This run uses the ASAP7 PDK with modified .lib files. The gates' delay, capacitance and power values were changed, so the results differ from those of the original ASAP7. The other PDK files (.lef, .gds, wire RC) are unchanged.

`src/rtl/timer_dev.sv`:
```
// Memory-mapped countdown timer: CTRL/PRESET/COUNT registers at addr[3:2],
// one-shot or auto-reload countdown, interrupt request to CP0.
module timer_dev #(
  parameter logic [31:0] PRESET_RST = 32'd0
) (
  input  logic        clk,
  input  logic        reset,
  input  logic [31:0] addr,
  input  logic        we,
  input  logic [31:0] wdata,
  output logic [31:0] rdata,
  output logic        irq
);

  typedef enum logic [1:0] {S_IDLE, S_LOAD, S_CNT, S_INT} state_t;

  state_t      st;
  logic [3:0]  ctrl;
  logic [31:0] preset;
  logic [31:0] count;
  logic        pending;

  logic [1:0]  sel;
  logic        wr_ctrl, wr_preset, mode1, fire;
  logic        unused_addr;

  assign sel         = addr[3:2];
  assign unused_addr = ^{addr[31:4], addr[1:0]};
  assign wr_ctrl     = we && (sel == 2'b00);
  assign wr_preset   = we && (sel == 2'b01);
  assign mode1       = (ctrl[2:1] == 2'b01);
  assign fire        = (st == S_CNT) && ctrl[0] && (count <= 32'd1);

  always_ff @(posedge clk or negedge reset) begin
    if (!reset) begin
      st      <= S_IDLE;
      ctrl    <= 4'd0;
      preset  <= PRESET_RST;
      count   <= 32'd0;
      pending <= 1'b0;
    end else begin
      if (wr_ctrl)   ctrl   <= wdata[3:0];
      if (wr_preset) preset <= wdata;
      // entering INT outranks the software clear
      if (fire)                        pending <= 1'b1;
      else if (wr_ctrl || wr_preset)   pending <= 1'b0;

      case (st)
        S_IDLE: if (ctrl[0]) st <= S_LOAD;
        S_LOAD: begin
          count <= preset;
          st    <= S_CNT;
        end
        S_CNT: begin
          if (!ctrl[0])
            st <= S_IDLE;
          else if (count <= 32'd1) begin
            count <= 32'd0;
            st    <= S_INT;
          end else
            count <= count - 32'd1;
        end
        S_INT: begin
          // auto-reload folds the idle pass into the reload: period is N+2
          st <= (mode1 && ctrl[0]) ? S_LOAD : S_IDLE;
          if (!mode1 && !wr_ctrl) ctrl[0] <= 1'b0;
        end
        default: st <= S_IDLE;
      endcase
    end
  end

  always_comb begin
    rdata = 32'd0;
    case (sel)
      2'b00:   rdata = {28'd0, ctrl};
      2'b01:   rdata = preset;
      2'b10:   rdata = count;
      default: rdata = 32'd0;
    endcase
  end

  assign irq = ctrl[3] & (mode1 ? (st == S_INT) : pending);

endmodule
```
`config.mk`:
```
export PLATFORM = asap7
export DESIGN_NAME = timer_dev
export DESIGN_NICKNAME = d
export VERILOG_FILES = /design/src/rtl/timer_dev.sv
export SDC_FILE = /design/constraint.sdc
export NUM_CORES = 1
export LEC_CHECK = 0
export BUFFER_PORTS_ARGS = -buffer_cell BUFx2_ASAP7_75t_R
export CAP_MARGIN = 20
export CORE_ASPECT_RATIO = 0.6
export CORE_UTILIZATION = 60
export CORNER = TC
export CTS_BUF_LIST = BUFx8_ASAP7_75t_R
export DETAILED_ROUTE_END_ITERATION = 10
export GPL_TIMING_DRIVEN = 1
export PLACE_DENSITY = 0.91
export SYNTH_ARGS = -nofsm -noshare
export SYNTH_HDL_FRONTEND = slang
export SYNTH_SLANG_ARGS = --single-unit
export TC_NLDM_LIB_FILES = /design/modified/asap7sc7p5t_AO_RVT_TT_nldm_211120.lib /design/modified/asap7sc7p5t_INVBUF_RVT_TT_nldm_220122.lib /design/modified/asap7sc7p5t_OA_RVT_TT_nldm_211120.lib /design/modified/asap7sc7p5t_SIMPLE_RVT_TT_nldm_211120.lib /design/modified/asap7sc7p5t_SEQ_RVT_TT_nldm_220123.lib
```
`constraint.sdc`:
```
# times in ps, capacitances in fF
create_clock -name clk -period 1000 [get_ports clk]
set_input_delay 250 -clock clk [delete_from_list [all_inputs] [get_ports clk]]
set_output_delay 250 -clock clk [all_outputs]
set_load 0.5 [all_outputs]
```
`asap7_excerpts/config.mk`:
```
# From asap7/config.mk (excerpt)
# The design's config.mk overrides what is set with ?=.
export DONT_USE_CELLS          = *x1p*_ASAP7* *xp*_ASAP7*
export DONT_USE_CELLS          += SDF* ICG*
export IO_PLACER_H             ?= M4
export IO_PLACER_V             ?= M5
export MIN_ROUTING_LAYER       ?= M2
export MIN_CLK_ROUTING_LAYER   ?= M4
export MAX_ROUTING_LAYER       ?= M7
```
`asap7_excerpts/tech.lef`:
```
# From asap7/lef/asap7_tech_1x_201209.lef (excerpt)
LAYER M1
  TYPE ROUTING ;
  DIRECTION VERTICAL ;
  PITCH 0.036 ;
  WIDTH 0.018 ;
END M1
LAYER M2
  TYPE ROUTING ;
  DIRECTION HORIZONTAL ;
  WIDTH 0.018 ;
  PITCH 0.045 0.036 ;
END M2
LAYER M3
  TYPE ROUTING ;
  DIRECTION VERTICAL ;
  PITCH 0.036 ;
  WIDTH 0.018 ;
END M3
LAYER M4
  TYPE ROUTING ;
  DIRECTION HORIZONTAL ;
  PITCH 0.048 ;
  WIDTH 0.024 ;
END M4
LAYER M5
  TYPE ROUTING ;
  DIRECTION VERTICAL ;
  PITCH 0.048 ;
  WIDTH 0.024 ;
END M5
LAYER M6
  TYPE ROUTING ;
  DIRECTION HORIZONTAL ;
  PITCH 0.064 ;
  WIDTH 0.032 ;
END M6
LAYER M7
  TYPE ROUTING ;
  DIRECTION VERTICAL ;
  PITCH 0.064 ;
  WIDTH 0.032 ;
  TYPE ROUTING ;
  DIRECTION VERTICAL ;
END M7
# From asap7/lef/asap7sc7p5t_28_R_1x_220121a.lef (excerpt)
SITE asap7sc7p5t
  CLASS CORE ;
  SIZE 0.054 BY 0.270 ;
END asap7sc7p5t
```
`asap7_excerpts/setRC.tcl`:
```
# From asap7/setRC.tcl (excerpt)
# kohm/um and fF/um, for estimates until the routed wires are extracted.
set_layer_rc -layer M2 -resistance 4.62311E-02 -capacitance 1.84542E-01
set_layer_rc -layer M3 -resistance 3.63251E-02 -capacitance 1.53955E-01
set_layer_rc -layer M4 -resistance 2.03083E-02 -capacitance 1.89434E-01
set_layer_rc -layer M5 -resistance 1.93005E-02 -capacitance 1.71593E-01
set_layer_rc -layer M6 -resistance 1.18619E-02 -capacitance 1.76146E-01
set_layer_rc -layer M7 -resistance 1.25311E-02 -capacitance 1.47030E-01
set_wire_rc -signal -resistance 3.23151E-02 -capacitance 1.73323E-01
set_wire_rc -clock -resistance 5.13971E-02 -capacitance 1.44549E-01
```
`asap7_excerpts/modified/cells.lib`:
```
/* modified .lib (not the original values) */
/* Excerpt of the modified library that the flow read. It holds, for a selection of cell families,
   the type with the most total area after synthesis of the first run. Some cells of the worst setup
   path after layout of the first run are included. Delay tables are given for some arcs of that
   path, cut to the rows and columns near its slews and loads. Of an arc's conditions, only those
   that set its delay on the path are kept. Further tables are examples, with their first few index
   points only. Units and nominal conditions, the same in each file, are given once. Other cells,
   attributes and tables are omitted. */
/* /design/modified/asap7sc7p5t_AO_RVT_TT_nldm_211120.lib (modified) */
library (asap7sc7p5t_AO_RVT_TT_nldm_211120) {
  delay_model : table_lookup;
  capacitive_load_unit (1,ff);
  leakage_power_unit : "1pW";
  time_unit : "1ps";
  voltage_unit : "1V";
  nom_voltage : 0.7;
  lu_table_template (delay_template_7x7_x1) {
    variable_1 : input_net_transition;
    variable_2 : total_output_net_capacitance;
  }
  power_lut_template (power_template_7x7_x1) {
    variable_1 : input_transition_time;
    variable_2 : total_output_net_capacitance;
  }
  cell (AO21x1_ASAP7_75t_R) {
    area : 0.08748;
    leakage_power () {
      value : 78.8665;
    }
    pin (Y) {
      direction : output;
      function : "(A1 * A2) + (B)";
      timing () {
        related_pin : "A1";
        timing_sense : positive_unate;
        timing_type : combinational;
        cell_rise (delay_template_7x7_x1) {
          index_1 ("5, 10");
          index_2 ("0.72, 1.44");
          values ( \
            "19.8576, 23.7552", \
            "21.1771, 25.0728" \
          );
        }
      }
      internal_power () {
        related_pin : "B";
        when : "(!A1 * !A2)";
        rise_power (power_template_7x7_x1) {
          index_1 ("5, 10, 20");
          index_2 ("0.72, 1.44");
          values ( \
            "0.075804, 0.0788445", \
            "0.072684, 0.0755528", \
            "0.069627, 0.0720448" \
          );
        }
      }
    }
    pin (A1) {
      direction : input;
      capacitance : 0.45594;
    }
    pin (A2) {
      direction : input;
      capacitance : 0.467416;
    }
    pin (B) {
      direction : input;
      capacitance : 0.468004;
    }
  }
}
/* /design/modified/asap7sc7p5t_INVBUF_RVT_TT_nldm_220122.lib (modified) */
library (asap7sc7p5t_INVBUF_RVT_TT_nldm_211120) {
  lu_table_template (delay_template_7x7_x1) {
    variable_1 : input_net_transition;
    variable_2 : total_output_net_capacitance;
  }
  cell (BUFx2_ASAP7_75t_R) {
    area : 0.0729;
    leakage_power () {
      value : 60.0274;
    }
    pin (Y) {
      direction : output;
      function : "A";
    }
    pin (A) {
      direction : input;
      capacitance : 0.539622;
    }
  }
  cell (BUFx6f_ASAP7_75t_R) {
    area : 0.1458;
    pin (Y) {
      direction : output;
      function : "A";
      timing () {
        related_pin : "A";
        timing_sense : positive_unate;
        timing_type : combinational;
        cell_rise (delay_template_7x7_x1) {
          index_1 ("80, 160, 320");
          index_2 ("11.52, 23.04, 46.08");
          values ( \
            "53.468, 64.5734, 86.1373", \
            "66.5615, 77.7039, 99.1654", \
            "83.5939, 95.0821, 116.427" \
          );
        }
      }
    }
    pin (A) {
      direction : input;
      capacitance : 1.2149;
    }
  }
  cell (INVx1_ASAP7_75t_R) {
    area : 0.04374;
    leakage_power () {
      value : 26.091;
    }
    pin (Y) {
      direction : output;
      function : "!A";
      timing () {
        related_pin : "A";
        timing_sense : negative_unate;
        timing_type : combinational;
        cell_fall (delay_template_7x7_x1) {
          index_1 ("20, 40, 80, 160");
          index_2 ("1.44, 2.88");
          values ( \
            "13.1068, 18.0337", \
            "17.4661, 24.0915", \
            "23.2435, 32.5327", \
            "30.6141, 43.4782" \
          );
        }
      }
    }
    pin (A) {
      direction : input;
      capacitance : 0.551736;
    }
  }
}
/* /design/modified/asap7sc7p5t_OA_RVT_TT_nldm_211120.lib (modified) */
library (asap7sc7p5t_OA_RVT_TT_nldm_211120) {
  lu_table_template (delay_template_7x7_x1) {
    variable_1 : input_net_transition;
    variable_2 : total_output_net_capacitance;
  }
  power_lut_template (power_template_7x7_x1) {
    variable_1 : input_transition_time;
    variable_2 : total_output_net_capacitance;
  }
  cell (OAI22x1_ASAP7_75t_R) {
    area : 0.1458;
    leakage_power () {
      value : 153.071;
    }
    pin (Y) {
      direction : output;
      function : "(!A1 * !A2) + (!B1 * !B2)";
      timing () {
        related_pin : "A2";
        timing_sense : negative_unate;
        timing_type : combinational;
        when : "(!A1 * B1 * !B2)";
        cell_fall (delay_template_7x7_x1) {
          index_1 ("40, 80, 160");
          index_2 ("0.72, 1.44");
          values ( \
            "23.9093, 28.5718", \
            "30.6072, 36.8612", \
            "39.1199, 47.6174" \
          );
        }
      }
      internal_power () {
        related_pin : "B2";
        when : "(!A1 * A2 * !B1)";
        rise_power (power_template_7x7_x1) {
          index_1 ("5, 10");
          index_2 ("0.72, 1.44, 2.88");
          values ( \
            "0.225899, 0.226392, 0.227309", \
            "0.222323, 0.222409, 0.224874" \
          );
        }
      }
    }
    pin (A1) {
      direction : input;
      capacitance : 1.00605;
    }
    pin (A2) {
      direction : input;
      capacitance : 1.13571;
    }
    pin (B1) {
      direction : input;
      capacitance : 0.920023;
    }
    pin (B2) {
      direction : input;
      capacitance : 1.05448;
    }
  }
}
/* /design/modified/asap7sc7p5t_SIMPLE_RVT_TT_nldm_211120.lib (modified) */
library (asap7sc7p5t_SIMPLE_RVT_TT_nldm_211120) {
  lu_table_template (delay_template_7x7_x1) {
    variable_1 : input_net_transition;
    variable_2 : total_output_net_capacitance;
  }
  cell (AND2x2_ASAP7_75t_R) {
    area : 0.08748;
    leakage_power () {
      value : 131.812;
    }
    pin (Y) {
      direction : output;
      function : "(A * B)";
      timing () {
        related_pin : "A";
        timing_sense : positive_unate;
        timing_type : combinational;
        cell_rise (delay_template_7x7_x1) {
          index_1 ("5, 10");
          index_2 ("1.44, 2.88, 5.76");
          values ( \
            "28.6475, 33.9301, 43.1081", \
            "30.4333, 35.6999, 44.9132" \
          );
        }
      }
    }
    pin (A) {
      direction : input;
      capacitance : 0.367328;
    }
    pin (B) {
      direction : input;
      capacitance : 0.400005;
    }
  }
  cell (NAND2x1_ASAP7_75t_R) {
    area : 0.08748;
    leakage_power () {
      value : 72.9884;
    }
    pin (Y) {
      direction : output;
      function : "(!A) + (!B)";
      timing () {
        related_pin : "A";
        timing_sense : negative_unate;
        timing_type : combinational;
        cell_rise (delay_template_7x7_x1) {
          index_1 ("20, 40");
          index_2 ("11.52, 23.04");
          values ( \
            "64.7722, 114.679", \
            "72.9263, 123.139" \
          );
        }
      }
    }
    pin (A) {
      direction : input;
      capacitance : 0.881263;
    }
    pin (B) {
      direction : input;
      capacitance : 0.881395;
    }
  }
  cell (NOR2x1_ASAP7_75t_R) {
    area : 0.08748;
    leakage_power () {
      value : 51.6996;
    }
    pin (Y) {
      direction : output;
      function : "(!A * !B)";
      timing () {
        related_pin : "A";
        timing_sense : negative_unate;
        timing_type : combinational;
        cell_rise (delay_template_7x7_x1) {
          index_1 ("5, 10");
          index_2 ("0.72, 1.44");
          values ( \
            "14.0542, 18.3027", \
            "16.3311, 20.6131" \
          );
        }
      }
    }
    pin (A) {
      direction : input;
      capacitance : 1.02139;
    }
    pin (B) {
      direction : input;
      capacitance : 1.03752;
    }
  }
  cell (OR3x1_ASAP7_75t_R) {
    area : 0.08748;
    leakage_power () {
      value : 57.2962;
    }
    pin (Y) {
      direction : output;
      function : "(A) + (B) + (C)";
      timing () {
        related_pin : "A";
        timing_sense : positive_unate;
        timing_type : combinational;
        cell_rise (delay_template_7x7_x1) {
          index_1 ("5, 10, 20");
          index_2 ("0.72, 1.44");
          values ( \
            "12.5064, 15.3831", \
            "14.0816, 16.9528", \
            "16.7841, 19.6623" \
          );
        }
      }
    }
    pin (A) {
      direction : input;
      capacitance : 0.490952;
    }
    pin (B) {
      direction : input;
      capacitance : 0.459041;
    }
    pin (C) {
      direction : input;
      capacitance : 0.459279;
    }
  }
  cell (TIEHIx1_ASAP7_75t_R) {
    area : 0.04374;
    leakage_power () {
      value : 0.701466;
    }
    pin (H) {
      direction : output;
      function : "1";
    }
  }
  cell (XOR2x2_ASAP7_75t_R) {
    area : 0.16038;
    leakage_power () {
      value : 217.758;
    }
    pin (Y) {
      direction : output;
      function : "(A * !B) + (!A * B)";
      timing () {
        related_pin : "A";
        timing_sense : positive_unate;
        timing_type : combinational;
        when : "!B";
        cell_rise (delay_template_7x7_x1) {
          index_1 ("5, 10");
          index_2 ("1.44, 2.88, 5.76");
          values ( \
            "21.0536, 24.6241, 30.7435", \
            "22.1561, 25.7242, 31.8435" \
          );
        }
      }
    }
    pin (A) {
      direction : input;
      capacitance : 0.764295;
    }
    pin (B) {
      direction : input;
      capacitance : 0.806786;
    }
  }
}
/* /design/modified/asap7sc7p5t_SEQ_RVT_TT_nldm_220123.lib (modified) */
library (asap7sc7p5t_SEQ_RVT_TT_nldm_220123) {
  lu_table_template (delay_template_7x7) {
    variable_1 : input_net_transition;
    variable_2 : total_output_net_capacitance;
  }
  power_lut_template (passive_power_template_7x1) {
    variable_1 : input_transition_time;
  }
  cell (DFFASRHQNx1_ASAP7_75t_R) {
    area : 0.37908;
    leakage_power () {
      value : 236.615;
    }
    pin (QN) {
      direction : output;
      function : "IQN";
      timing () {
        related_pin : "CLK";
        timing_sense : non_unate;
        timing_type : rising_edge;
        cell_rise (delay_template_7x7) {
          index_1 ("5, 10, 20");
          index_2 ("0.72, 1.44");
          values ( \
            "48.2088, 53.0842", \
            "49.8301, 54.7039", \
            "52.9841, 57.8742" \
          );
        }
      }
    }
    pin (CLK) {
      direction : input;
      capacitance : 0.481415;
      internal_power () {
        when : "(!D * !RESETN * !SETN * !QN)";
        rise_power (passive_power_template_7x1) {
          index_1 ("5, 10, 20");
          values ( \
            "0.237642, 0.235056, 0.230713" \
          );
        }
      }
    }
    pin (D) {
      direction : input;
      capacitance : 0.584146;
    }
    pin (RESETN) {
      direction : input;
      capacitance : 0.769382;
    }
    pin (SETN) {
      direction : input;
      capacitance : 1.12263;
    }
    ff (IQN,IQNN) {
      clear : "!SETN";
      clocked_on : "CLK";
      next_state : "!D";
      preset : "!RESETN";
    }
  }
}
```
Results with the modified .lib:
After elaboration in Yosys (flattened, before gate mapping)
Index checks and enable logic that the tools add are counted.

storage, ports and cells
  logic and storage cells = 48
  register bits after elaboration = 71
  input bits = 67

operators by class
  bitwise operators = 1
  add/subtract/negate cells = 1
  muxes and demuxes = 15
  equality and inequality tests = 9
  magnitude comparators = 1
  reduce and logical (&&, ||, !) cells = 15

operators with widths
  cell                                                                               count
  32-bit one-hot mux with 3 select lines                                             1
  32-bit 2-to-1 mux                                                                  2
  32-bit one-hot mux with 2 select lines                                             1
  32-bit by 1-bit less-or-equal comparator with 1-bit output, second input constant  1
  32-bit by 1-bit subtractor with 32-bit output, second input constant               1
  2-bit one-hot mux with 4 select lines                                              1
  1-bit 2-to-1 mux                                                                   7
  2-bit by 1-bit == test with 1-bit output, second input constant                    3
  2-bit == test, second input constant                                               3
  1-bit logical AND                                                                  6
  2-bit 2-to-1 mux                                                                   3
  2-bit logical NOT                                                                  2
  2-bit != test, second input constant                                               2
  2-bit AND reduction                                                                2
  2-bit nonzero test                                                                 2
  3-bit by 2-bit != test with 1-bit output, second input constant                    1
  1-bit logical NOT                                                                  2
  1-bit bitwise AND                                                                  1
  1-bit logical OR                                                                   1

Logic depth before layout (Yosys ltp)
Gate-level depths: netlist of the first run.

  word-level depth = 6
  gate-level depth with buffers = 8
  depth with buffers taken out = 6

Worst setup path before layout of the first run
OpenSTA, ideal clock, no wires.

  path type = input -> output
  start = input addr[3]
  end = output rdata[21]
  data arrival time = 486.2 ps
  setup slack = 263.8 ps
  path buffers = 3
  required time = 750.0 ps
  stages = 6
  path through = BUFx2 INVx1 NAND2x1 BUFx2 BUFx2 OAI22x1

between the ends
  word-level cells in the longest chain between the ends = 2

RTL lines
  element                                      line  RTL
  start, declared                              8     input logic [31:0] addr,
  2-bit == test, or another cell as far along  75    case (sel)
  32-bit one-hot mux with 3 select lines (*)   75
  end, declared                                11    output logic [31:0] rdata,

Every way passes the cells marked *; elsewhere a longest branch is shown, timed or not.

Worst setup path in the final report of the first run
  start = input addr[3]
  end = output rdata[12]

Same word-level chain as after synthesis.

Use of the excerpt's cells after synthesis of the first run
cells by type
  cell type         count  total area (um^2)
  DFFASRHQNx1       71     26.915
  OAI22x1           46     6.707
  AO21x1            48     4.199
  NOR2x1            37     3.237
  AND2x2            29     2.537
  NAND2x1           24     2.100
  BUFx2             27     1.968
  INVx1             28     1.225
  OR3x1             9      0.787
  BUFx6f            5      0.729
  XOR2x2            2      0.321
  TIEHIx1           1      0.044
  other types (27)  145    16.884
  all cells         472    67.651

Worst setup path after layout of the first run, arc by arc
Loads are pin plus wire capacitance. Wire resistance can move a delay away from a plain table lookup.

launch
  path type = input -> output
  arrival at the input port = 250.0 ps

arcs
  cell type  arc      transitions   input wire delay (ps)  input slew (ps)  load (fF)  arc delay (ps)
  BUFx2      A to Y   rise to rise  0.0                    0.2              7.03       37.7
  INVx1      A to Y   rise to fall  0.7                    49.7             2.61       24.7
  NAND2x1    A to Y   fall to rise  0.1                    28.6             16.57      87.6
  BUFx6f     A to Y   rise to rise  2.2                    177.7            23.35      73.2
  OAI22x1    A2 to Y  rise to fall  13.5                   75.1             1.04       32.5
  BUFx2      A to Y   fall to fall  0.1                    49.7             0.75       42.9

end of the path
  data arrival time = 565.2 ps
  required time = 750.0 ps
  setup slack = 184.8 ps

Results with the modified .lib:
==> results of run 1 <==
[cells by family (layout without fill, tap and decap cells)]
group	count (synthesis)	count (layout)	synth area share (%)
buffers and inverters	71	118	7.328
AND/OR/NAND/NOR	164	164	23.34
other	1	71	0.06466
XOR/XNOR	3	3	0.7112
AO/OA/AOI/OAI	162	162	28.77
flip-flops	71	71	39.78
[flip-flops by register name, summed over array words and instances, names as in the netlist]
| name | count |
|---|---|
| ctrl | 4 |
| st | 2 |
| count | 32 |
| preset | 32 |
| pending | 1 |
[metal layers]
metal	share of wire (%)	vias up	wire length (um)	track usage, %
M7	0	-	0	0
M6	0.065	0	1	0
M5	3.1	2	47	2.838
M4	17	65	265	4.253
M3	46	546	698	22.31
M2	34	2817	514	28.27
M1	-	1887	-	-
[through the flow]
stage          hold WS [ps]  std cells  instance area [um2]
2_1_floorplan         63.11        542                70.71
3_3_place_gp          69.16        633                74.30
3_5_place_dp          69.28        633                74.30
4_1_cts               66.94        649                76.44
5_1_grt               68.47        649                76.44
6_report              67.03        649                76.44
[placed cells by master, fill, tap and decap left out, drive strengths merged, types with 17 or more instances in the layout]
cell / synthesis / layout
AO21: 48 / 48
AND3: 17 / 17
AND4: 27 / 27
NAND2: 24 / 24
OA21: 18 / 18
INV: 29 / 36
NOR2: 37 / 37
AND2: 29 / 29
OAI22: 46 / 46
DFFASRHQN: 71 / 71
TIEHI: 1 / 71
BUF: 42 / 82
[area by class of cell]
| cell class | count | area (um2) |
|---|---|---|
| sequential | 71 | 26.91 |
| clock inverter | 7 | 0.5686 |
| tie | 71 | 3.106 |
| timing repair buffer | 73 | 5.511 |
| inverter | 29 | 1.283 |
| multi-input combinational | 329 | 35.74 |
| tap | 60 | 1.750 |
| fill | 540 | 34.22 |
| clock buffer | 9 | 1.575 |
[critical path: cells and delay by family]
family,cells,cell delay (ps)
AOI/OAI and AO/OA,1,32
and+or+nand+nor,1,88
buffers and inverters,4,178
[power by group]
group	total (mW)	internal, mW	switching, mW	leakage, nW
sequential	0.149	0.101	0.0485	9.95
clock	0.0573	0.0228	0.0345	1.27
combinational	0.162	0.0681	0.0937	24.5
[final timing paths]
path	cells past startpoint	endpoint	slack (ps)	start
worst max-delay path	6	rdata[12]	185	addr[3]
worst min-delay path	1	count[31]$_DFFE_PN0P_	67	preset[31]$_DFFE_PN0P_
worst max register to register	6	count[29]$_DFFE_PN0P_	451	st[0]$_DFFE_PN0P_
worst min register to register	1	count[31]$_DFFE_PN0P_	67	preset[31]$_DFFE_PN0P_
max in group asynchronous	2	preset[20]$_DFFE_PN0P_	644	reset
min in group asynchronous	1	preset[4]$_DFFE_PN0P_	199	reset
==> summary.txt, run 1 <==
====================================================================================================
Flip-flop cell with the highest count after synthesis ................................. DFFASRHQNx1_ASAP7_75t_R
Commonest cells in the synthesized netlist ............................................ 71 x DFFASRHQNx1_ASAP7_75t_R, 48 x AO21x1_ASAP7_75t_R, 46 x OAI22x1_ASAP7_75t_R
Total number of H-tree levels .........................................................            3
Number of antenna diodes ..............................................................            0
Final RePlAce weighted congestion .....................................................       0.5916
Clock tree from TritonCTS .............................................................         done
Max-cap violations ....................................................................            0
Average cell area after synthesis .....................................................   0.1433 um2
Count of nets left with antenna violations after detail routing .......................            0
Vias in the first global route ........................................................        4,796
Share of async-settable or async-resettable flops after synthesis .....................       100.0%
CP Launch Type ........................................................................   input port
Largest area contributor in the netlist ............................................... DFFASRHQNx1_ASAP7_75t_R
Power density over the cells ..........................................................  4821 nW/um2
Master of the slowest instance on the critical path ................................... NAND2x1_ASAP7_75t_R
Final period demand of the worst path .................................................     815.2 ps
Global-route wire length before repair ................................................      2392 um
DIE WIDTH .............................................................................     15.71 um
Effective utilization at floorplan ....................................................       61.13%
Vias ..................................................................................        5,317
Remaining routing DRC violations ......................................................            0
Initial drt markers ...................................................................          161
Share of final-layout standard cells stronger than drive strength 1 ...................       28.86%
Number of top-level pins ..............................................................          100
Global-route total usage across every layer ...........................................       11.79%
Core utilization of the finished layout ...............................................       69.08%
Number of buffers inserted for hold repair after clock tree synthesis .................            0
Highest cell delay on the worst timing path ...........................................        88 ps
DP Worst Slack ........................................................................     195.1 ps
Lkg Pwr ...............................................................................     35.72 nW
Routed WL per cell ....................................................................     2.353 um
Fin crit share ........................................................................       81.52%
Setup clock skew after layout .........................................................     4.068 ps
Setup repair after global routing missed its margin ...................................           no
CTS sink cnt ..........................................................................           71
Number of max-slew violations in the final report .....................................            0
CTS buffer count ......................................................................            9
Kind of capture point of the worst setup path ......................................... primary output
Clk buf depth .........................................................................            2
Cell types occupying the most area after synthesis .................................... DFFASRHQNx1_ASAP7_75t_R 40%, OAI22x1_ASAP7_75t_R 9.9%, AO21x1_ASAP7_75t_R 6.2%, NOR2x1_ASAP7_75t_R 4.8%, AND2x2_ASAP7_75t_R 3.8%
Number of placement rows ..............................................................           30
Total Power Consumption ...............................................................     368.5 uW
Pin slew with the least headroom to its limit .........................................     254.8 ps
Maximum fanout encountered on the critical timing path ................................           17
Critical setup path kind .............................................................. input port to primary output
Layout Area Growth over Synthesis .....................................................       13.00%
Number of detailed-route iterations in the first pass .................................            6
Average via count per standard cell ...................................................        8.193
Arrival time at the worst endpoint ....................................................       565 ps
Synthesized instance count ............................................................          472
Endpoint required time on the critical path ...........................................       750 ps
Post-synthesis instance area ..........................................................    67.65 um2
Worst IR drop on VDD ..................................................................      1508 uV
Clock latency at the later pin of the worst-skew pair .................................        79 ps
Setup ws final ........................................................................     184.8 ps
Critical path, cell by cell ........................................................... BUFx2, INVx1, NAND2x1, BUFx6f, OAI22x1, BUFx2
Flip-flop and latch count after synthesis .............................................           71
Number of warnings issued by yosys ....................................................            1
Worst min path class .................................................................. register to register
Yosys top cell area share .............................................................       39.78%
Post-synthesis sequential area ratio ..................................................       39.78%
DP HPWL ...............................................................................      1088 um
Count of final setup violators ........................................................            0
Total Die Area ........................................................................    160.6 um2
Leftover overflow at the end of global routing ........................................            0
Hold violation count in the final report ..............................................            0
Die Height ............................................................................     10.23 um
Most frequent cell on the critical path ............................................... BUFx2_ASAP7_75t_R
Quantity of I/O buffers inserted on ports .............................................           69
Count of cells resized by post-cts repair .............................................            0
Placeable Area ........................................................................    110.7 um2
Buffer type at the clock tree root .................................................... BUFx8_ASAP7_75t_R
Total Negative Setup Slacks ...........................................................         0 ps
Status ................................................................................ finished clean
Relative max-transition margin ........................................................       20.38%
DRT Wirelength ........................................................................      1527 um
Library cells used by synthesis .......................................................           39
Library cell with the highest instance count after synthesis .......................... DFFASRHQNx1_ASAP7_75t_R
Pin count of the biggest net entering global routing ..................................           64
Maximum clock frequency ...............................................................     1227 MHz
Net count of the finished layout ......................................................          651
Post-CTS setup-driven buffer insertion count ..........................................            0
Clock-pin slew reported for the worst setup and hold paths after clock tree synthesis .        23 ps
====================================================================================================
Note: power is estimated with default switching activity, not from simulation.
==> run 2: changes to the inputs <==
Settings changed: CORE_UTILIZATION 60 to 58, PLACE_DENSITY 0.91 to 0.89.
Clock period 1000 ps to 750 ps, I/O delays scaled along.
Results with the modified .lib:
==> summary.txt, run 2 (synthesis results as in run 1) <==
====================================================================================================
Total Negative Setup Slacks ...........................................................         0 ps   unchanged
Leftover overflow at the end of global routing ........................................            0   unchanged
DRT Wirelength ........................................................................      1538 um   +0.72%
CP Launch Type ........................................................................   input port
Fin crit share ........................................................................       81.01%
Effective utilization at floorplan ....................................................       60.18%   -0.95 points
Setup clock skew after layout .........................................................     4.440 ps   +0.3716 ps
Placeable Area ........................................................................    112.4 um2   +1.6%
Vias in the first global route ........................................................        4,839   +0.90%
Max-cap violations ....................................................................            0   unchanged
CTS buffer count ......................................................................            9   unchanged
Final standard cell count with taps included and fillers excluded .....................          650   +0.15%
Global-route total usage across every layer ...........................................       11.36%   -0.43 points
Pin slew with the least headroom to its limit .........................................     254.4 ps   -0.3622 ps
Quantity of I/O buffers inserted on ports .............................................           69   unchanged
Vias ..................................................................................        5,441   +2.3%
Number of max-slew violations in the final report .....................................            0   unchanged
Layout Area Growth over Synthesis .....................................................       13.04%   about the same
Routed WL per cell ....................................................................     2.366 um   +0.57%
Initial drt markers ...................................................................          252   +57%
Number of antenna diodes ..............................................................            0   unchanged
Critical path, cell by cell ........................................................... BUFx2, INVx1, NAND2x1, BUFx6f, OAI22x1, BUFx2
Number of top-level pins ..............................................................          100   unchanged
Top Registers ......................................................................... count: 32 flops, preset: 32 flops, ctrl: 4 flops
Relative max-transition margin ........................................................       20.50%   +0.11 points
Average via count per standard cell ...................................................        8.371   +2.2%
Hold violation count in the final report ..............................................            0   unchanged
Kind of capture point of the worst setup path ......................................... primary output
Remaining routing DRC violations ......................................................            0   unchanged
Cell family contributing the most delay on the critical path .......................... buffers and inverters
Total Power Consumption ...............................................................     491.5 uW   +33%
Total instance count after detailed placement .........................................          634   +0.16%
Clock latency at the later pin of the worst-skew pair .................................        78 ps   about the same
Post-CTS setup-driven buffer insertion count ..........................................            0   unchanged
Final RePlAce weighted congestion .....................................................       0.5889   -0.46%
Lkg Pwr ...............................................................................     35.72 nW   unchanged
Pin count of the biggest net entering global routing ..................................           64   unchanged
Top library cells by usage in the layout, fill and taps aside ......................... 71 x DFFASRHQNx1_ASAP7_75t_R, 71 x TIEHIx1_ASAP7_75t_R, 68 x BUFx2_ASAP7_75t_R
CTS sink cnt ..........................................................................           71   unchanged
Maximum fanout encountered on the critical timing path ................................           29   +12
Clock tree from TritonCTS .............................................................         done
Worst path buffer plus inverter count .................................................            4   unchanged
Arrival time at the worst endpoint ....................................................       420 ps   -145 ps
DP HPWL ...............................................................................      1081 um   -0.62%
Share of final-layout standard cells stronger than drive strength 1 ...................       28.98%   +0.12 points
Global-route wire length before repair ................................................      2411 um   +0.79%
DIE WIDTH .............................................................................     15.94 um   +1.5%
Count of nets left with antenna violations after detail routing .......................            0   unchanged
Tightest hold margin ..................................................................     70.12 ps   +3.092 ps
Setup ws final ........................................................................     142.5 ps   -42.33 ps
Number of buffers inserted for hold repair after clock tree synthesis .................            0   unchanged
Core utilization of the finished layout ...............................................       68.03%   -1.0 points
Power density over the cells ..........................................................  6427 nW/um2   +33%
Maximum clock frequency ...............................................................     1646 MHz
Layout Cell Area excl Fill ............................................................    76.47 um2   about the same
Critical setup path kind .............................................................. input port to primary output
Net count of the finished layout ......................................................          652   +0.15%
Total number of H-tree levels .........................................................            3   unchanged
Status ................................................................................ finished clean
Highest cell delay on the worst timing path ...........................................        58 ps   -30 ps
Most frequent cell on the critical path ............................................... BUFx2_ASAP7_75t_R
DP Worst Slack ........................................................................     149.3 ps   -45.81 ps
Buffer type at the clock tree root .................................................... BUFx8_ASAP7_75t_R
Master of the slowest instance on the critical path ................................... BUFx6f_ASAP7_75t_R
Total Die Area ........................................................................    165.2 um2   +2.9%
Number of placement rows ..............................................................           30   unchanged
Worst IR drop on VDD ..................................................................      1812 uV   +20%
Placed Area ...........................................................................    74.33 um2   about the same
Clk buf depth .........................................................................            2   unchanged
Clock-pin slew reported for the worst setup and hold paths after clock tree synthesis .        22 ps   about the same
Die Height ............................................................................     10.37 um   +1.4%
Endpoint required time on the critical path ...........................................       563 ps   -188 ps
Final period demand of the worst path .................................................     607.5 ps
Number of detailed-route iterations in the first pass .................................            4   -2
Setup repair after global routing missed its margin ...................................           no
Worst min path class .................................................................. register to register
Count of final setup violators ........................................................            0   unchanged
Count of cells resized by post-cts repair .............................................            0   unchanged
====================================================================================================
run 2: changes by cell type in the layout (fill, tap and decap cells not counted):
cell,previous run,this run
INVx2_ASAP7_75t_R,3,2
BUFx3_ASAP7_75t_R,3,5
BUFx6f_ASAP7_75t_R,2,1
INVx4_ASAP7_75t_R,2,1
INVx3_ASAP7_75t_R,1,3
run 2: power by group:
part           leakage, nW  switching (mW)  internal, mW
Sequential            9.95          0.0653         0.135
Clock                 1.27          0.0453        0.0304
Combinational         24.5           0.125        0.0908
Total                 35.7           0.236         0.256
run 2: final timing paths:
path / startpoint / end / slack [ps] / cells after the start
min in group asynchronous: reset / preset[31]$_DFFE_PN0P_ / 134 / 1
max in group asynchronous: reset / preset[16]$_DFFE_PN0P_ / 457 / 2
hold reg to reg: count[18]$_DFFE_PN0P_ / count[18]$_DFFE_PN0P_ / 70 / 1
setup reg to reg: st[0]$_DFFE_PN0P_ / count[29]$_DFFE_PN0P_ / 194 / 6
hold / removal: count[18]$_DFFE_PN0P_ / count[18]$_DFFE_PN0P_ / 70 / 1
setup / recovery: addr[3] / rdata[12] / 142 / 6
run 2: area by class of cell:
cell class	count	area [um2]
tap	60	1.750
multi-input combinational	329	35.74
sequential	71	26.91
clock buffer	9	1.575
clock inverter	7	0.5686
tie	71	3.106
fill	579	35.94
inverter	29	1.283
timing repair buffer	74	5.540
run 2: worst reg2reg max path, stage delays in order, from the launching register on:
cell                     delay, ps
DFFASRHQNx1_ASAP7_75t_R         74
INVx1_ASAP7_75t_R               34
NAND2x1_ASAP7_75t_R             84
AND2x2_ASAP7_75t_R             131
INVx2_ASAP7_75t_R               97
AND5x1_ASAP7_75t_R              99
OR3x2_ASAP7_75t_R               32
run 2: routing by layer:
layer  wire (um)  track usage, %  vias to the layer above
M6            13          0.6709                        0
M7             0               0                        -
M5            46           2.722                        8
M3           699           20.56                      578
M2           513           28.33                     2889
M4           265           4.150                       77
M1             -               -                     1889
==> run 3: changes to the inputs <==
Settings changed: ABC_AREA from default to 1, CORE_UTILIZATION 58 to 59, PLACE_DENSITY 0.89 to 0.9.
Clock period 750 ps to 600 ps, I/O delays scaled along.
Results with the modified .lib:
==> summary.txt, run 3 <==
====================================================================================================
Layout Area Growth over Synthesis .....................................................       14.59%
Count of cells resized by post-cts repair .............................................            0   unchanged
Post-CTS setup-driven buffer insertion count ..........................................            0   unchanged
Placed Area ...........................................................................    80.54 um2   +8.4%
M2 demand-to-capacity share in global routing .........................................       27.81%   -0.51 points
Top Registers ......................................................................... count: 32 flops, preset: 32 flops, ctrl: 4 flops
DP Worst Slack ........................................................................     71.35 ps   -77.95 ps
Global-route track usage on M4 ........................................................       3.623%   -0.53 points
Clock tree from TritonCTS .............................................................         done
Master of the slowest instance on the critical path ................................... BUFx6f_ASAP7_75t_R
Vias in the first global route ........................................................        4,831   -0.17%
Die Height ............................................................................     10.56 um   +1.9%
Core utilization of the finished layout ...............................................       69.46%   +1.4 points
Number of warnings issued by yosys ....................................................            1   unchanged
Busiest layer in global routing .......................................................           M2
Cell family contributing the most delay on the critical path .......................... buffers and inverters
Total Power Consumption ...............................................................     591.1 uW   +20%
Tightest hold margin ..................................................................     66.25 ps   -3.873 ps
Capturing instance or port of the critical path .......................................    rdata[23]
Status ................................................................................ finished clean
Global-route wire length before repair ................................................      2395 um   -0.66%
Effective utilization at floorplan ....................................................       60.62%   +0.43 points
Commonest cells in the synthesized netlist ............................................ 100 x NAND2x1_ASAP7_75t_R, 71 x DFFASRHQNx1_ASAP7_75t_R, 50 x INVx1_ASAP7_75t_R
Library cells used by synthesis .......................................................           27   -31%
Share of final-layout standard cells stronger than drive strength 1 ...................       27.11%   -1.9 points
Arrival time at the worst endpoint ....................................................       381 ps   -39 ps
Number of antenna diodes ..............................................................            0   unchanged
CTS buffer count ......................................................................            9   unchanged
Fillers ...............................................................................          596   +2.9%
Count of nets left with antenna violations after detail routing .......................            0   unchanged
Post-synthesis instance area ..........................................................    72.05 um2   +6.5%
Number of max-slew violations in the final report .....................................            0   unchanged
Clock latency at the later pin of the worst-skew pair .................................        77 ps   about the same
Logic depth of the worst path, buffers included .......................................            6   unchanged
Number of detailed-route iterations in the first pass .................................            4   unchanged
Total instance count after detailed placement .........................................          710   +12%
DRT Wirelength ........................................................................      1492 um   -3.0%
Relative max-transition margin ........................................................       42.36%   +22 points
Clock-pin slew reported for the worst setup and hold paths after clock tree synthesis .        21 ps   about the same
Library cell with the highest instance count after synthesis .......................... NAND2x1_ASAP7_75t_R
Post-synthesis sequential area ratio ..................................................       37.35%   -2.4 points
Max-cap violations ....................................................................            0   unchanged
Count of final setup violators ........................................................            0   unchanged
Lkg Pwr ...............................................................................     40.27 nW   +13%
Setup clock skew after layout .........................................................     4.105 ps   -0.3352 ps
DIE WIDTH .............................................................................     16.27 um   +2.0%
Hold violation count in the final report ..............................................            0   unchanged
DP HPWL ...............................................................................      1120 um   +3.6%
Flip-flop and latch count after synthesis .............................................           71   unchanged
Critical path, cell by cell ........................................................... BUFx2, INVx1, OR2x2, BUFx6f, OAI22x1, BUFx2
Clk buf depth .........................................................................            2   unchanged
Remaining routing DRC violations ......................................................            0   unchanged
Yosys top cell area share .............................................................       37.35%   -2.4 points
Average cell area after synthesis .....................................................   0.1360 um2   -5.1%
Final standard cell count with taps included and fillers excluded .....................          726   +12%
Initial drt markers ...................................................................           62   -75%
Net count of the finished layout ......................................................          726   +11%
Average via count per standard cell ...................................................        7.242   -13%
Top library cells by usage in the layout, fill and taps aside ......................... 100 x NAND2x1_ASAP7_75t_R, 71 x DFFASRHQNx1_ASAP7_75t_R, 71 x TIEHIx1_ASAP7_75t_R
Worst path buffer plus inverter count .................................................            4   unchanged
Count of cells along the worst register-to-register path ..............................            8   +2
Global-route total usage across every layer ...........................................       10.96%   -0.40 points
Fin crit share ........................................................................       88.54%
Most frequent cell on the critical path ............................................... BUFx2_ASAP7_75t_R
Quantity of I/O buffers inserted on ports .............................................           69   unchanged
Number of top-level pins ..............................................................          100   unchanged
Buffer type at the clock tree root .................................................... BUFx8_ASAP7_75t_R
Maximum fanout encountered on the critical timing path ................................           18   -38%
Synthesized instance count ............................................................          530   +12%
Kind of capture point of the worst setup path ......................................... primary output
Share of async-settable or async-resettable flops after synthesis .....................       100.0%   unchanged
Vias ..................................................................................        5,258   -3.4%
Final period demand of the worst path .................................................     531.2 ps
Endpoint required time on the critical path ...........................................       450 ps   -112 ps
Critical path startpoint ..............................................................      addr[2]
Routed WL per cell ....................................................................     2.055 um   -13%
Number of placement rows ..............................................................           31   +3.3%
Final RePlAce weighted congestion .....................................................       0.6016   +2.2%
Setup ws final ........................................................................     68.78 ps   -73.68 ps
Launch instance of the worst register-to-register path ................................ count[25]$_DFFE_PN0P_
Layout Cell Area excl Fill ............................................................    82.57 um2   +8.0%
Total Negative Setup Slacks ...........................................................         0 ps   unchanged
Number of buffers inserted for hold repair after clock tree synthesis .................            0   unchanged
Most common cell after layout, fill and taps aside .................................... NAND2x1_ASAP7_75t_R
Placeable Area ........................................................................    118.9 um2   +5.7%
Setup repair after global routing missed its margin ...................................           no
Minimum setup slack among reg-to-reg paths ............................................       252 ps   +58 ps
Maximum clock frequency ...............................................................     1882 MHz
Worst min path class .................................................................. register to register
Largest area contributor in the netlist ............................................... DFFASRHQNx1_ASAP7_75t_R
Highest cell delay on the worst timing path ...........................................        59 ps   about the same
Flip-flop cell with the highest count after synthesis ................................. DFFASRHQNx1_ASAP7_75t_R
Power density over the cells ..........................................................  7159 nW/um2   +11%
Endpoint of the lowest-slack register-to-register path ................................ count[1]$_DFFE_PN0P_
Pin slew with the least headroom to its limit .........................................     184.5 ps   -69.95 ps
Pin count of the biggest net entering global routing ..................................           42   -34%
Critical setup path kind .............................................................. input port to primary output
Leftover overflow at the end of global routing ........................................            0   unchanged
Total Die Area ........................................................................    171.8 um2   +4.0%
Total number of H-tree levels .........................................................            3   unchanged
M3 global-route usage .................................................................       19.96%   -0.61 points
CP Launch Type ........................................................................   input port
Worst IR drop on VDD ..................................................................      1857 uV   +2.5%
Cell types occupying the most area after synthesis .................................... DFFASRHQNx1_ASAP7_75t_R 37%, NAND2x1_ASAP7_75t_R 12%, OAI22x1_ASAP7_75t_R 5.7%, OA21x2_ASAP7_75t_R 5.5%, NOR2x1_ASAP7_75t_R 5.2%
CTS sink cnt ..........................................................................           71   unchanged
====================================================================================================
[run 3: cell types whose count changed after synthesis, moves of 10 or more]
| cell | change |
|---|---|
| NAND2x1_ASAP7_75t_R | +76 |
| OR3x1_ASAP7_75t_R | +10 |
| AOI22x1_ASAP7_75t_R | +16 |
| AOI21x1_ASAP7_75t_R | +14 |
| OA21x2_ASAP7_75t_R | +21 |
| OA22x2_ASAP7_75t_R | -15 |
| AND5x1_ASAP7_75t_R | -13 |
| AND2x2_ASAP7_75t_R | -28 |
| OAI22x1_ASAP7_75t_R | -18 |
| AO21x1_ASAP7_75t_R | -19 |
| OR2x2_ASAP7_75t_R | +14 |
| AND4x1_ASAP7_75t_R | -22 |
| INVx1_ASAP7_75t_R | +22 |
| XOR2x2_ASAP7_75t_R | +19 |
[run 3: logic make-up (layout without fill, tap and decap cells)]
group           Yosys count  after routing  synth area share, %
buf+inv                  79            143                6.232
xor+xnor                 25             25                5.565
compound gates          141            141                22.91
other cells               1             71              0.06070
simple gates            213            213                27.88
flops                    71             71                37.35
[run 3: how the worst min path moves through the flow]
stage                            startpoint                 to  slack (ps)  cells past startpoint
after floorplan           ctrl[0]$_DFF_PN0_  st[0]$_DFFE_PN0P_          60                      1
after global placement    ctrl[0]$_DFF_PN0_  st[0]$_DFFE_PN0P_          67                      1
after detailed placement  ctrl[0]$_DFF_PN0_  st[0]$_DFFE_PN0P_          68                      1
after CTS                 ctrl[0]$_DFF_PN0_  st[0]$_DFFE_PN0P_          67                      1
after global routing      ctrl[0]$_DFF_PN0_  st[0]$_DFFE_PN0P_          71                      1
final                     ctrl[0]$_DFF_PN0_  st[0]$_DFFE_PN0P_          66                      1
[run 3: area by class of cell]
type,instances,area (um2),share of cell area (%)
clock buffer,9,1.575,1.907
tie,71,3.106,3.761
multi-input combinational,379,40.61,49.18
inverter,50,2.187,2.649
tap,62,1.808,2.190
clock inverter,7,0.4520,0.5474
sequential,71,26.91,32.60
timing repair buffer,77,5.919,7.169
[run 3: power by group]
group          leakage [nW]  internal, mW  switching, mW
clock network          1.17        0.0367         0.0528
registers              10.8         0.175         0.0767
logic                  28.3         0.102          0.148
[run 3: per-layer routing]
layer  routed length [um]  share of wire (%)
M5                     34                2.3
M6                      0                  0
M2                    570                 38
M7                      0                  0
M4                    216                 14
M3                    671                 45
